**src/rtl/square_pkg.sv**
```systemverilog
// Shared definitions for the serial squarer: default root width, square-width rule, FSM states.
package square_pkg;

    localparam int ROOT_W_DEF = 5;

    typedef enum logic [1:0] {
        IDLE = 2'd0,
        CALC = 2'd1,
        DONE = 2'd2
    } state_t;

    function automatic int sq_w(input int root_w);
        return 2 * root_w;
    endfunction

endpackage

```
**src/rtl/square_from_root.sv**
```systemverilog
// Serial shift-add squarer that consumes one root bit per CALC cycle.
// Define SQUARE_HI_EN to add square_hi, the largest num whose floor square root is root.
//   state | meaning
//   IDLE  | waiting for start, last result held
//   CALC  | one multiplier bit added per edge
//   DONE  | result valid, one-cycle done pulse
module square_from_root
    import square_pkg::*;
#(
    parameter int ROOT_W = ROOT_W_DEF,
    localparam int SQ_W = sq_w(ROOT_W)
) (
    input  logic              clk,
    input  logic              rst,
    input  logic              start,
    input  logic [ROOT_W-1:0] root,
    output logic              busy,
    output logic              done,
    output logic [SQ_W-1:0]   square
`ifdef SQUARE_HI_EN
    ,
    output logic [SQ_W-1:0]   square_hi
`endif
);
    localparam int CNT_W = $clog2(ROOT_W + 1);
    localparam logic [CNT_W-1:0] LAST_CNT = CNT_W'(ROOT_W - 1);

    state_t            state_q, state_d;
    logic [SQ_W-1:0]   mcand_q, mcand_d;
    logic [ROOT_W-1:0] mplier_q, mplier_d;
    logic [SQ_W-1:0]   acc_q, acc_d;
    logic [CNT_W-1:0]  cnt_q, cnt_d;
    logic [SQ_W-1:0]   square_q, square_d;
    logic [SQ_W-1:0]   sum;
    logic              last;

    assign last = (cnt_q == LAST_CNT);
    assign sum  = acc_q + (mplier_q[0] ? (mcand_q << cnt_q) : '0);

    always_ff @(posedge clk) begin
        if (rst) begin
            state_q <= IDLE;
        end else begin
            state_q <= state_d;
        end
    end

    always_comb begin
        state_d = state_q;
        case (state_q)
            IDLE:    if (start) state_d = CALC;
            CALC:    if (last) state_d = DONE;
            DONE:    state_d = IDLE;
            default: state_d = IDLE;
        endcase
    end

    always_comb begin
        busy = (state_q == CALC);
        done = (state_q == DONE);
    end

    always_comb begin
        mcand_d  = mcand_q;
        mplier_d = mplier_q;
        acc_d    = acc_q;
        cnt_d    = cnt_q;
        square_d = square_q;
        if (state_q == IDLE && start) begin
            mcand_d  = {{(SQ_W - ROOT_W){1'b0}}, root};
            mplier_d = root;
            acc_d    = '0;
            cnt_d    = '0;
        end else if (state_q == CALC) begin
            acc_d    = sum;
            mplier_d = mplier_q >> 1;
            cnt_d    = cnt_q + CNT_W'(1);
            if (last) square_d = sum;
        end
    end

    always_ff @(posedge clk) begin
        if (rst) begin
            mcand_q  <= '0;
            mplier_q <= '0;
            acc_q    <= '0;
            cnt_q    <= '0;
            square_q <= '0;
        end else begin
            mcand_q  <= mcand_d;
            mplier_q <= mplier_d;
            acc_q    <= acc_d;
            cnt_q    <= cnt_d;
            square_q <= square_d;
        end
    end

    assign square = square_q;

`ifdef SQUARE_HI_EN
    // root^2 + 2*root peaks at 2^SQ_W - 1, so no carry out is possible.
    logic [SQ_W-1:0] square_hi_q, square_hi_d;

    always_comb begin
        square_hi_d = square_hi_q;
        if (state_q == CALC && last) square_hi_d = sum + (mcand_q << 1);
    end

    always_ff @(posedge clk) begin
        if (rst) begin
            square_hi_q <= '0;
        end else begin
            square_hi_q <= square_hi_d;
        end
    end

    assign square_hi = square_hi_q;
`endif

endmodule

```
**config.mk**
```make
export PLATFORM = asap7
export DESIGN_NAME = square_from_root
export DESIGN_NICKNAME = d
export VERILOG_FILES = /design/src/rtl/square_pkg.sv /design/src/rtl/square_from_root.sv
export SDC_FILE = /design/constraint.sdc
export NUM_CORES = 1
export LEC_CHECK = 0
export ABC_AREA = 1
export ABC_CLOCK_PERIOD_IN_PS = 510
export BUFFER_PORTS_ARGS = -buffer_cell BUFx3_ASAP7_75t_R
export CORE_MARGIN = 0.5
export CORE_UTILIZATION = 62
export CORNER = TC
export CTS_BUF_LIST = BUFx4_ASAP7_75t_R
export CTS_CLUSTER_SIZE = 14
export DETAILED_ROUTE_END_ITERATION = 16
export PLACE_DENSITY_LB_ADDON = 0.05
export SKIP_LAST_GASP = 1
export SYNTH_ARGS = -nofsm -noshare
export SYNTH_HDL_FRONTEND = slang
export SYNTH_SLANG_ARGS = --single-unit
```
**constraint.sdc**
```tcl
# times in ps, capacitances in fF
create_clock -name clk -period 510 [get_ports clk]
set_input_delay 0 -clock clk [delete_from_list [all_inputs] [get_ports clk]]
set_output_delay 0 -clock clk [all_outputs]
set_load 1 [all_outputs]
```
=== After elaboration in Yosys (flattened, before gate mapping) ===
Index checks and enable logic that the tools add are counted.
W data, S select, Z words.

* Output and inout bits: 12
* Register bits after elaboration: 35
* Input bits: 8
* Word-level logic and storage cells: 27

* Equality and inequality tests: 5
* Bitwise logic cells: 1
* Shifts and indexed selects: 1
* Multiplexer cells: 6
* Add/sub/neg operators: 2
* Reduce and logical (&&, ||, !) cells: 6

{| class="wikitable"
|+ Operators by type and width
! kind !! count
|-
| $add A10 B10 Y10 || 1
|-
| $mux W10 || 1
|-
| $mux W5 || 2
|-
| $shl A5 B3 Y10 || 1
|-
| $mux W2 || 2
|-
| $pmux W2 S2 || 1
|-
| $add A3 B1 Y3 const B || 1
|-
| $eq A3 B3 Y1 const B || 1
|-
| $reduce_and A3 Y1 || 1
|-
| $eq A2 B1 Y1 const B || 1
|-
| $eq A2 B2 Y1 const B || 1
|-
| $logic_not A2 Y1 || 1
|-
| $ne A2 B1 Y1 const B || 1
|-
| $ne A2 B2 Y1 const B || 1
|-
| $reduce_and A2 Y1 || 1
|-
| $reduce_bool A2 Y1 || 1
|-
| $reduce_or A2 Y1 || 1
|-
| $logic_and A1 B1 Y1 || 1
|-
| $not A1 Y1 || 1
|}

=== Depth between registers and ports, before layout ===
Gate-level depths: netlist of run 1.

* Depth in word-level cells: 4
* Gate-level depth with buffers: 14
* Gate-level depth less buffers: 14

=== Worst setup path before layout of run 1 ===
Ideal clock, no wire load.

* Path type: reg-to-reg
* Start: register cnt_q[0]
* End: register acc_q[8]
* Data arrival time: 347.6 ps
* Clock period less this slack: 368.7 ps
* Cell stages (with the launch flop): 15
* Required time: 489.0 ps
* Path slack: 141.3 ps
* Buffers on the path: 1
* Path through: DFFHQNx1 -> BUFx12f -> AND3x2 -> INVx2 -> AO21x1 -> NAND2x1 -> AOI21x1 -> INVx1 -> FAx1 -> INVx1 -> OAI21x1 -> AOI21x1 -> AOI21x1 -> XOR2x2 -> AOI21x1

* Cells in the longest elaborated chain, start to end: 3

{| class="wikitable"
|+ RTL lines
! element !! line !! text
|-
| start: declaration || square_from_root.sv:32 || <nowiki>logic [CNT_W-1:0] cnt_q, cnt_d;</nowiki>
|-
| start signal: assignment || square_from_root.sv:93 || <nowiki>cnt_q <= cnt_d;</nowiki>
|-
| $shl A5 B3 Y10 || square_from_root.sv:38 || <nowiki>assign sum = acc_q + (mplier_q[0] ? (mcand_q << cnt_q) : '0);</nowiki>
|-
| $mux W10 || square_from_root.sv:38 ||
|-
| $add A10 B10 Y10 || square_from_root.sv:38 ||
|-
| end signal: assignment || square_from_root.sv:86 || <nowiki>acc_q <= '0;</nowiki>
|-
| end signal: assignment || square_from_root.sv:92 || <nowiki>acc_q <= acc_d;</nowiki>
|-
| end: declaration || square_from_root.sv:31 || <nowiki>logic [SQ_W-1:0] acc_q, acc_d;</nowiki>
|}

No other way between the ends.
A chain may end at the register's enable or synchronous reset.

=== Worst setup path in the final report of run 1 ===
* Start: register cnt_q[0]
* End: register square_q[8] (netlist: square[8])

* Cells in the longest elaborated chain, start to end: 3

{| class="wikitable"
|+ RTL lines
! element !! line !! text
|-
| $shl A5 B3 Y10 || square_from_root.sv:38 ||
|-
| $mux W10 || square_from_root.sv:38 ||
|-
| $add A10 B10 Y10 || square_from_root.sv:38 ||
|-
| end signal: assignment || square_from_root.sv:94 || <nowiki>square_q <= square_d;</nowiki>
|-
| end: declaration || square_from_root.sv:33 || <nowiki>logic [SQ_W-1:0] square_q, square_d;</nowiki>
|}

Parallel ways exist; a longest one is shown, timed or not.

==> results of run 1 <==
## cell families after synthesis
family,count (synthesis)
XOR/XNOR,9
AND/OR/NAND/NOR,76
AO/OA/AOI/OAI,103
buffers and inverters,66
flip-flops,35
adder cells (fa/ha/maj),2
## layer usage
layer / GRT usage / part of all wire / vias up
M4: 0.0229 / 0.059 / 20
M2: 0.297 / 0.46 / 1298
M1: - / - / 999
M3: 0.201 / 0.46 / 99
M6: 0 / 0 / 0
M5: 0.0289 / 0.022 / 0
M7: 0 / 0 / -
## final cells by class
type,count,area [sq um]
clock inverter,3,0.204
clock buffer,5,0.510
multi-input combinational,190,20.8
fill,304,15.1
tap,54,1.57
inverter,57,2.61
sequential,35,10.2
timing repair buffer,35,2.87
## critical path: stages (launching register included)
cell and delay (ps):
DFFHQNx1 82, BUFx3 44, AND3x2 37, INVx2 10, AO21x1 27, NAND2x1 20
AOI21x1 19, INVx1 16, FAx1 19, INVx1 21, OAI21x1 18, AOI21x1 20
AOI21x1 13, XOR2x2 31, AOI21x1 13
## timing repair
action                                 in CTS  in global routing
hold buffers                               12                  1
setup buffers                               0                  0
endpoints found under the hold margin      17                  1
## through the flow
| stage | power [mW] | area, sq um |
|---|---|---|
| finish | 0.167 | 38.8 |
| global route | 0.172 | 38.8 |
| CTS | 0.167 | 38.8 |
| detailed placement | 0.120 | 37.2 |
| global placement | 0.120 | 37.2 |
| floorplan | 0.117 | 34.6 |
## flip-flops by register name (all words and copies together), names as in the netlist
signal,cells
acc_q,10
cnt_q,3
mcand_q,5
mplier_q,5
square,10
state_q,2
## cell usage in the layout, fill, tap and decap left out, drive strengths merged, types with 4 or more instances in the layout
cell,Yosys,final
NAND2,18,18
AND2,10,10
BUF,9,40
OAI21,21,21
NAND3,6,6
AOI21,41,41
OR3,4,4
NOR2,27,27
XOR2,8,8
INV,57,60
AND3,8,8
DFFHQN,35,35
AO21,29,29
## power groups by stage
stage          combinational, mW  sequential [mW]  clock, mW
2_1_floorplan             0.0255           0.0914          0
3_3_place_gp              0.0281           0.0918          0
3_5_place_dp              0.0283           0.0919          0
4_1_cts                   0.0299           0.0885     0.0485
5_1_grt                   0.0316           0.0887     0.0513
6_report                  0.0302           0.0885     0.0481
## worst min-delay path by stage
stage	end	slack, ps	start
2_1_floorplan	mcand_q[0]	19	root[0]
3_3_place_gp	mcand_q[0]	38	root[0]
3_5_place_dp	mcand_q[0]	40	root[0]
4_1_cts	mcand_q[3]	0.04	root[3]
5_1_grt	mplier_q[4]	9	rst
6_report	mplier_q[4]	9	rst
==> flow_summary_export.csv, run 1 <==
group,metric,value,unit
timing,worst_pin_slew,133,ps
die,die_w,8.47,um
timing,setup_ws,104,ps
cts,cts-resized-gates,0,
power_and_ir_drop,p_clk_frac,0.288,
power_and_ir_drop,cellPowerDensity,4290,mW/mm^2
die,initial_utilization,0.641,
synthesis,syn_avg_cell_area,0.119,sq um
synthesis,synth_top_area_cell,"DFFHQNx1",
route,vias_per_cell,6.37,
finish,antenna_cells,0,
min_path,holdCritPathClass,"input pin to flip-flop",
global_routing,grt_max_degree,17,
timing,tns,0,ps
critical_path,worstReg2RegEnd,"square[8]",
cts,clockBufferDepth,2,
synthesis,ys_top_cells_by_count,"INVx1 (50), AOI21x1 (41), DFFHQNx1 (35)",
synthesis,async_reset_ff_frac,0,
synthesis,synthDistinctLibCells,28,
synthesis,yosys-top-cells-area,"DFFHQNx1 (30%), AOI21x1 (14%), AO21x1 (7.3%), OAI21x1 (7.1%), INVx1 (6.3%)",
cts,cts.sinks,35,
placement,buffer_ports.inserted,19,
critical_path,crit_arrival,447,ps
timing,min_period,406,ps
synthesis,yosysMostFrequentCell,"INVx1",
route,wl_m4,34,um
route,m2Wirelength,264,um
power_and_ir_drop,irDropWorstVdd,0.00128,V
critical_path,rrSetupSlack,104,ps
cts,cts.htree.levels,2,
synthesis,seq_area_frac_synth,0.295,
timing,fmax,2460,MHz
route,first_iter_violations,15,
placement,dp_slack,105,ps
die,io_pins,20,
synthesis,synth_compound_area_frac,0.323,
placement,dpl.hpwl,460,um
timing,hold_slack,9.49,ps
cts,root_buffer,"BUFx4",
route,wirelength,578,um
die,core_area,53.9,sq um
die,dieHeight,8.47,um
synthesis,synth_xor_area_frac,0.0430,
global_routing,grt_pass1_wl,983,um
critical_path,end_kind,"flip-flop",
timing,period_share,0.797,
route,drc,0,
placement,place_inst,358,
finish,area_growth,12.3,%
timing,setup-violations-final,0,
global_routing,grt_pass1_vias,2171,
synthesis,synthAdderAreaFrac,0.0118,
route,wl_per_cell,1.53,um
global_routing,gr-usage-all-layers,0.112,
power_and_ir_drop,netSwitchingPower,0.0502,mW
synthesis,ys_ff_latch,35,
power_and_ir_drop,p_comb_frac,0.181,
min_path,holdPathStages,5,
power_and_ir_drop,switching_share,0.301,
synthesis,syn-cell-area,34.6,sq um
timing,rsz0062_at_grt,"no",
power_and_ir_drop,p_seq_frac,0.531,
placement,place_congestion,0.579,
route,postRouteAntennaNets,0,
critical_path,rr_startpoint,"cnt_q[0]",
finish,final_core_util,0.720,
finish,nNetsFinal,334,
global_routing,overflow,0,
cts,clk_pin_slew,22,ps
cts,cts_tree,"done",
critical_path,cp.required,551,ps
critical_path,crit_path_start_kind,"flip-flop",
timing,hold_viol,0,
cts,cts_buffers,5,
die,die-area,71.7,sq um
run,max-cap-violations,0,
route,routed-wl-m3,266,um
synthesis,synthCells,291,
synthesis,synth-warning-count,1,
synthesis,synthDominantCellAreaShare,0.295,
timing,drv_slew,0,
critical_path,path_max_fanout,8,
synthesis,synth_comb_area_leader,"compound AO/OA/AOI/OAI gates",
finish,final_cells,379,
synthesis,synthFlopType,"DFFHQNx1",
critical_path,cp-startpoint,"cnt_q[0]",
power_and_ir_drop,leakagePower,35.6,nW
timing,fin_skew,3.44,ps
synthesis,postSynthNetCount,301,
critical_path,critPathKind,"flip-flop to flip-flop",
route,num_vias,2416,
finish,drive_gt1_frac,0.249,
synthesis,synthSimpleGateAreaFrac,0.225,
die,placementRows,27,
route,drtPass1Iterations,3,
critical_path,endpoint,"square[8]",
power_and_ir_drop,intPower,0.116,mW
outcome,status,"complete, no violations",
critical_path,r2r_cells,14,
cts,insertion_delay,55,ps
timing,max_slew_margin,0.584,
(Power assumes the default switching activity.)
==> inputs of run 2 (changes only) <==
--- a/config.mk
+++ b/config.mk
@@ -5,11 +5,11 @@
 export SDC_FILE = /design/constraint.sdc
 export NUM_CORES = 1
 export LEC_CHECK = 0
-export ABC_AREA = 1
-export ABC_CLOCK_PERIOD_IN_PS = 510
+export ABC_AREA = 0
+export ABC_CLOCK_PERIOD_IN_PS = 350
 export BUFFER_PORTS_ARGS = -buffer_cell BUFx3_ASAP7_75t_R
 export CORE_MARGIN = 0.5
-export CORE_UTILIZATION = 62
+export CORE_UTILIZATION = 56
 export CORNER = TC
 export CTS_BUF_LIST = BUFx4_ASAP7_75t_R
 export CTS_CLUSTER_SIZE = 14
==> constraint.sdc (replaced) <==
# times in ps, capacitances in fF
create_clock -name clk -period 350 [get_ports clk]
set_input_delay 0 -clock clk [delete_from_list [all_inputs] [get_ports clk]]
set_output_delay 0 -clock clk [all_outputs]
set_load 1 [all_outputs]
==> flow_summary_export.csv, run 2 <==
group,metric,value,unit
outcome,status,"complete, but fails checks",
outcome,violations,"negative setup slack",
route,drc,0,
global_routing,overflow,0,
power_and_ir_drop,irDropWorstVdd,0.00220,V
critical_path,cp.required,402,ps
cts,insertion_delay,56,ps
timing,period_share,1.18,
timing,tns,-409,ps
synthesis,synth_top_area_cell,"DFFHQNx1",
cts,cts.htree.levels,2,
synthesis,ys_ff_latch,35,
synthesis,seq_area_frac_synth,0.319,
placement,dpl.hpwl,416,um
placement,place_congestion,0.515,
synthesis,synthDistinctLibCells,34,
synthesis,syn_avg_cell_area,0.127,sq um
timing,fin_skew,3.88,ps
timing,max_slew_margin,0.652,
die,io_pins,20,
finish,area_growth,22.3,%
timing,rsz0062_at_grt,"yes",
global_routing,grt_max_degree,18,
synthesis,yosysMostFrequentCell,"DFFHQNx1",
cts,cts_tree,"done",
cts,clk_pin_slew,23,ps
critical_path,end_kind,"flip-flop",
timing,min_period,414,ps
run,max-cap-violations,0,
synthesis,synth-warning-count,1,
finish,nNetsFinal,326,
die,placementRows,27,
finish,drive_gt1_frac,0.543,
placement,buffer_ports.inserted,19,
timing,setup-violations-final,10,
critical_path,crit_path_start_kind,"flip-flop",
synthesis,yosys-top-cells-area,"DFFHQNx1 (32%), OA211x2 (6.6%), NAND2x1 (5.5%), AND2x2 (5.2%), OA21x2 (5.1%)",
finish,layout_commonest_cell,"BUFx3",
critical_path,crit_arrival,467,ps
die,die_w,8.56,um
synthesis,synthCells,253,
timing,worst_pin_slew,111,ps
route,wirelength,546,um
cts,clockBufferDepth,2,
cts,cts_buffers,5,
synthesis,synthDominantCellAreaShare,0.319,
placement,dpl_cell_area,37.3,sq um
die,initial_utilization,0.585,
power_and_ir_drop,total_power,0.249,mW
timing,hold_slack,0.962,ps
synthesis,postSynthNetCount,263,
global_routing,grt_pass1_vias,2180,
route,first_iter_violations,20,
timing,setup_ws,-64.3,ps
power_and_ir_drop,leakagePower,41.6,nW
finish,antenna_cells,0,
finish,postLayoutCellArea,39.2,sq um
timing,drv_slew,0,
route,vias_per_cell,6.33,
cts,root_buffer,"BUFx4",
synthesis,async_reset_ff_frac,0,
die,core_area,54.7,sq um
timing,fmax,2410,MHz
min_path,holdCritPathClass,"input pin to flip-flop",
global_routing,gr-usage-all-layers,0.0953,
critical_path,critPathKind,"flip-flop to flip-flop",
global_routing,grt_pass1_wl,919,um
route,num_vias,2349,
route,drtPass1Iterations,4,
synthesis,syn-cell-area,32.0,sq um
route,wl_per_cell,1.47,um
route,postRouteAntennaNets,0,
critical_path,path_max_fanout,5,
die,die-area,73.3,sq um
placement,dp_slack,-72.3,ps
power_and_ir_drop,cellPowerDensity,6360,mW/mm^2
timing,hold_viol,0,
die,dieHeight,8.56,um
synthesis,ys_top_cells_by_count,"DFFHQNx1 (35), INVx1 (27), NAND2x1 (20)",
synthesis,synthFlopType,"DFFHQNx1",
cts,cts.sinks,35,
finish,final_cell_mix,"BUFx3 (56), DFFHQNx1 (33), INVx1 (24)",
==> run 2: cell count changes after synthesis, sizes merged, moves of 7 or more <==
cell,before,now
NOR2,27,15
AOI21,41,2
OA211,3,18
OR2,0,9
AND2,10,19
INV,57,28
OR3,4,15
XNOR2,1,8
AO21,29,8
OA21,3,16
OAI21,21,3
==> run 2: cells by family (layout without fill, tap and decap cells) <==
logic type	after synthesis	count (layout)	share of synthesized area
and+or+nand+nor	97	97	0.277
AOI/OAI and AO/OA	60	60	0.233
buffers and inverters	42	106	0.0774
DFF	35	35	0.319
xor gates and xnor gates	13	13	0.0655
adders and majority gates	6	6	0.0291
==> run 2: what timing repair did <==
item | in CTS | in global routing
endpoints found under the setup margin | 12 | 12
pin swaps | 9 | 8
hold endpoints to repair | 11 | 0
setup buffers | 2 | 0
gates resized for setup | 5 | 0
hold buffers | 14 | 0
==> run 2: area by class of cell <==
cell class / count / area [sq um]
clock buffer: 6 / 0.612
fill: 301 / 15.5
sequential: 35 / 10.2
timing repair buffer: 70 / 5.92
tap: 54 / 1.57
clock inverter: 2 / 0.117
multi-input combinational: 176 / 19.4
inverter: 28 / 1.31
==> run 2: path summary, 6_finish.rpt <==
kind,startpoint,to,slack (ps),cells past startpoint
worst min register to register,mplier_q[3],mplier_q[2],74,2
worst max-delay path,cnt_q[1],square[8],-64,13
worst max register to register,cnt_q[1],square[8],-64,13
worst min-delay path,root[3],mcand_q[3],1,5
==> run 2: through the flow <==
stage / instances / utilization
CTS: 371 / 0.716
detailed placement: 349 / 0.682
floorplan: 253 / -
global placement: 349 / 0.682
finish: 371 / 0.716
global route: 371 / 0.716
==> run 2: per-layer routing <==
| metal | up-vias | track usage | wire [um] |
|---|---|---|---|
| M7 | - | 0 | 0 |
| M4 | 17 | 0.0275 | 32 |
| M6 | 0 | 0 | 0 |
| M3 | 95 | 0.205 | 288 |
| M5 | 0 | 0.0259 | 10 |
| M1 | 977 | - | - |
| M2 | 1260 | 0.201 | 214 |
==> run 2: worst max-delay path: stages (launching register included) <==
cell,delay [ps]
DFFHQNx2,78
AND2x4,29
AO211x2,24
AO21x1,27
AO221x1,36
AND2x2,22
INVx2,9
FAx1,22
MAJx2,34
OA21x2,26
MAJx2,30
OA21x2,26
AND3x1,16
AO221x1,30
==> run 2: report_power, final <==
group | switching (mW) | internal, mW
Clock | 0.0403 | 0.0323
Combinational | 0.0229 | 0.0266
Sequential | 0.00398 | 0.123
==> inputs of run 3 (changes only) <==
--- a/config.mk
+++ b/config.mk
@@ -9,9 +9,9 @@
 export ABC_CLOCK_PERIOD_IN_PS = 350
 export BUFFER_PORTS_ARGS = -buffer_cell BUFx3_ASAP7_75t_R
 export CORE_MARGIN = 0.5
-export CORE_UTILIZATION = 56
+export CORE_UTILIZATION = 54
 export CORNER = TC
-export CTS_BUF_LIST = BUFx4_ASAP7_75t_R
+export CTS_BUF_LIST = BUFx16f_ASAP7_75t_R
 export CTS_CLUSTER_SIZE = 14
 export DETAILED_ROUTE_END_ITERATION = 16
 export PLACE_DENSITY_LB_ADDON = 0.05
==> flow_summary_export.csv, run 3 (same netlist as run 2, synthesis figures left out) <==
group,metric,value,unit
power_and_ir_drop,netSwitchingPower,0.0769,mW
timing,period_share,1.18,
power_and_ir_drop,p_seq_frac,0.393,
cts,root_buffer,"BUFx16f",
timing,setup-violations-final,10,
placement,place_inst,349,
critical_path,cp.required,384,ps
finish,drive_gt1_frac,0.516,
cts,insertion_delay,41,ps
placement,place_congestion,0.525,
global_routing,overflow,0,
route,postRouteAntennaNets,0,
placement,dp_slack,-72.1,ps
cts,clockBufferDepth,2,
power_and_ir_drop,intPower,0.251,mW
timing,max_slew_margin,0.646,
die,die_w,8.70,um
outcome,status,"complete, but fails checks",
route,num_vias,2299,
critical_path,path_max_fanout,5,
critical_path,critPathSlowestCell,"DFFHQNx2",
timing,fmax,2410,MHz
cts,clk_pin_slew,11,ps
route,m2Wirelength,214,um
route,routed-wl-m3,268,um
placement,dpl.hpwl,406,um
min_path,holdCritPathClass,"input pin to flip-flop",
global_routing,grt_max_degree,18,
global_routing,gr-usage-all-layers,0.0942,
timing,hold_viol,0,
timing,drv_slew,0,
critical_path,path_cells,"AND2x4 -> AO211x2 -> AO21x1 -> AO221x1 -> AND2x2 -> INVx2 -> FAx1 -> MAJx2 -> OA21x2 -> MAJx2 -> OA21x2 -> AND3x1 -> AO221x1",
route,first_iter_violations,58,
power_and_ir_drop,leakagePower,42.8,nW
critical_path,critPathKind,"flip-flop to flip-flop",
finish,final_cell_mix,"BUFx3 (55), DFFHQNx1 (34), INVx1 (26)",
route,wl_per_cell,1.46,um
timing,setup_ws,-64.4,ps
power_and_ir_drop,cellPowerDensity,8300,mW/mm^2
power_and_ir_drop,switching_share,0.235,
power_and_ir_drop,irDropWorstVdd,0.00266,V
finish,area_growth,23.3,%
cts,cts_tree,"done",
timing,fin_skew,2.87,ps
route,drtPass1Iterations,3,
route,wirelength,530,um
placement,buffer_ports.inserted,19,
cts,cts_buffers,5,
run,max-cap-violations,0,
finish,layout_commonest_cell,"BUFx3",
die,io_pins,20,
finish,final_cells,362,
route,vias_per_cell,6.35,
finish,nNetsFinal,315,
die,initial_utilization,0.556,
cts,cts.sinks,35,
die,core_area,57.6,sq um
cts,cts.htree.levels,2,
outcome,violations,"negative setup slack",
power_and_ir_drop,p_clk_frac,0.461,
timing,rsz0062_at_grt,"yes",
route,wl_m4,37,um
critical_path,crit_path_start_kind,"flip-flop",
power_and_ir_drop,p_comb_frac,0.147,
critical_path,end_kind,"flip-flop",
critical_path,max_stage_delay,74,ps
finish,antenna_cells,0,
timing,worst_pin_slew,113,ps
die,placementRows,28,
global_routing,grt_pass1_vias,2115,
timing,tns,-413,ps
die,die-area,75.7,sq um
critical_path,crit_arrival,449,ps
timing,min_period,414,ps
route,drc,0,
global_routing,grt_pass1_wl,909,um
die,dieHeight,8.70,um
[run 3: path summary, 6_finish.rpt]
path               start  slack (ps)  depth (start not counted)          end
min reg2reg  mplier_q[3]          73                          2  mplier_q[2]
min              root[2]         0.2                          4   mcand_q[2]
max reg2reg     cnt_q[1]         -64                         13    square[8]
max             cnt_q[1]         -64                         13    square[8]
[run 3: final cells by class]
| cell class | count | area, sq um |
|---|---|---|
| clock inverters | 3 | 0.160 |
| flip-flops and latches | 35 | 10.2 |
| clock buffers | 5 | 1.60 |
| inverters | 28 | 1.30 |
| well taps | 56 | 1.63 |
| repair buffers | 59 | 5.18 |
| fillers | 338 | 18.1 |
| multi-input cells | 176 | 19.4 |
[run 3: layer usage]
layer,share of wire,GRT usage,vias up
M5,0.019,0.0260,0
M2,0.40,0.210,1233
M1,-,-,956
M4,0.070,0.0276,19
M6,0,0,0
M3,0.51,0.193,91
M7,0,0,-
[run 3: stage by stage]
stage | utilization | area [sq um] | power (mW) | hold slack (ps)
finish | 0.686 | 39.5 | 0.328 | 0.191
global route | 0.686 | 39.5 | 0.335 | 0.432
CTS | 0.683 | 39.3 | 0.329 | 0.0798
detailed placement | 0.647 | 37.3 | 0.178 | 32.6
global placement | 0.647 | 37.3 | 0.178 | 31.4
floorplan | - | 32.1 | 0.166 | 12.7
[run 3: power groups by stage]
| stage | Clock (mW) | Combinational (mW) | Sequential (mW) |
|---|---|---|---|
| final | 0.151 | 0.0481 | 0.129 |
| after global routing | 0.156 | 0.0504 | 0.129 |
| after CTS | 0.152 | 0.0476 | 0.129 |
| after detailed placement | 0 | 0.0467 | 0.131 |
| after global placement | 0 | 0.0467 | 0.131 |
| after floorplan | 0 | 0.0344 | 0.132 |
[run 3: worst max-delay path, delay by kind of cell, from the launching register on]
kind | cells | cell delay (ps)
DFF | 1 | 74
AOI/OAI and AO/OA | 6 | 170
buffers and inverters | 1 | 9
adders and majority gates | 3 | 87
and+or+nand+nor | 3 | 67
[run 3: repair_timing]
| item | 4_1_cts | 5_1_grt |
|---|---|---|
| hold endpoints to repair | 10 | 0 |
| resized for setup | 1 | 2 |
| setup buffers | 3 | 2 |
| pin swaps | 14 | 9 |
| hold buffers | 3 | 0 |
| setup endpoints to repair | 12 | 12 |
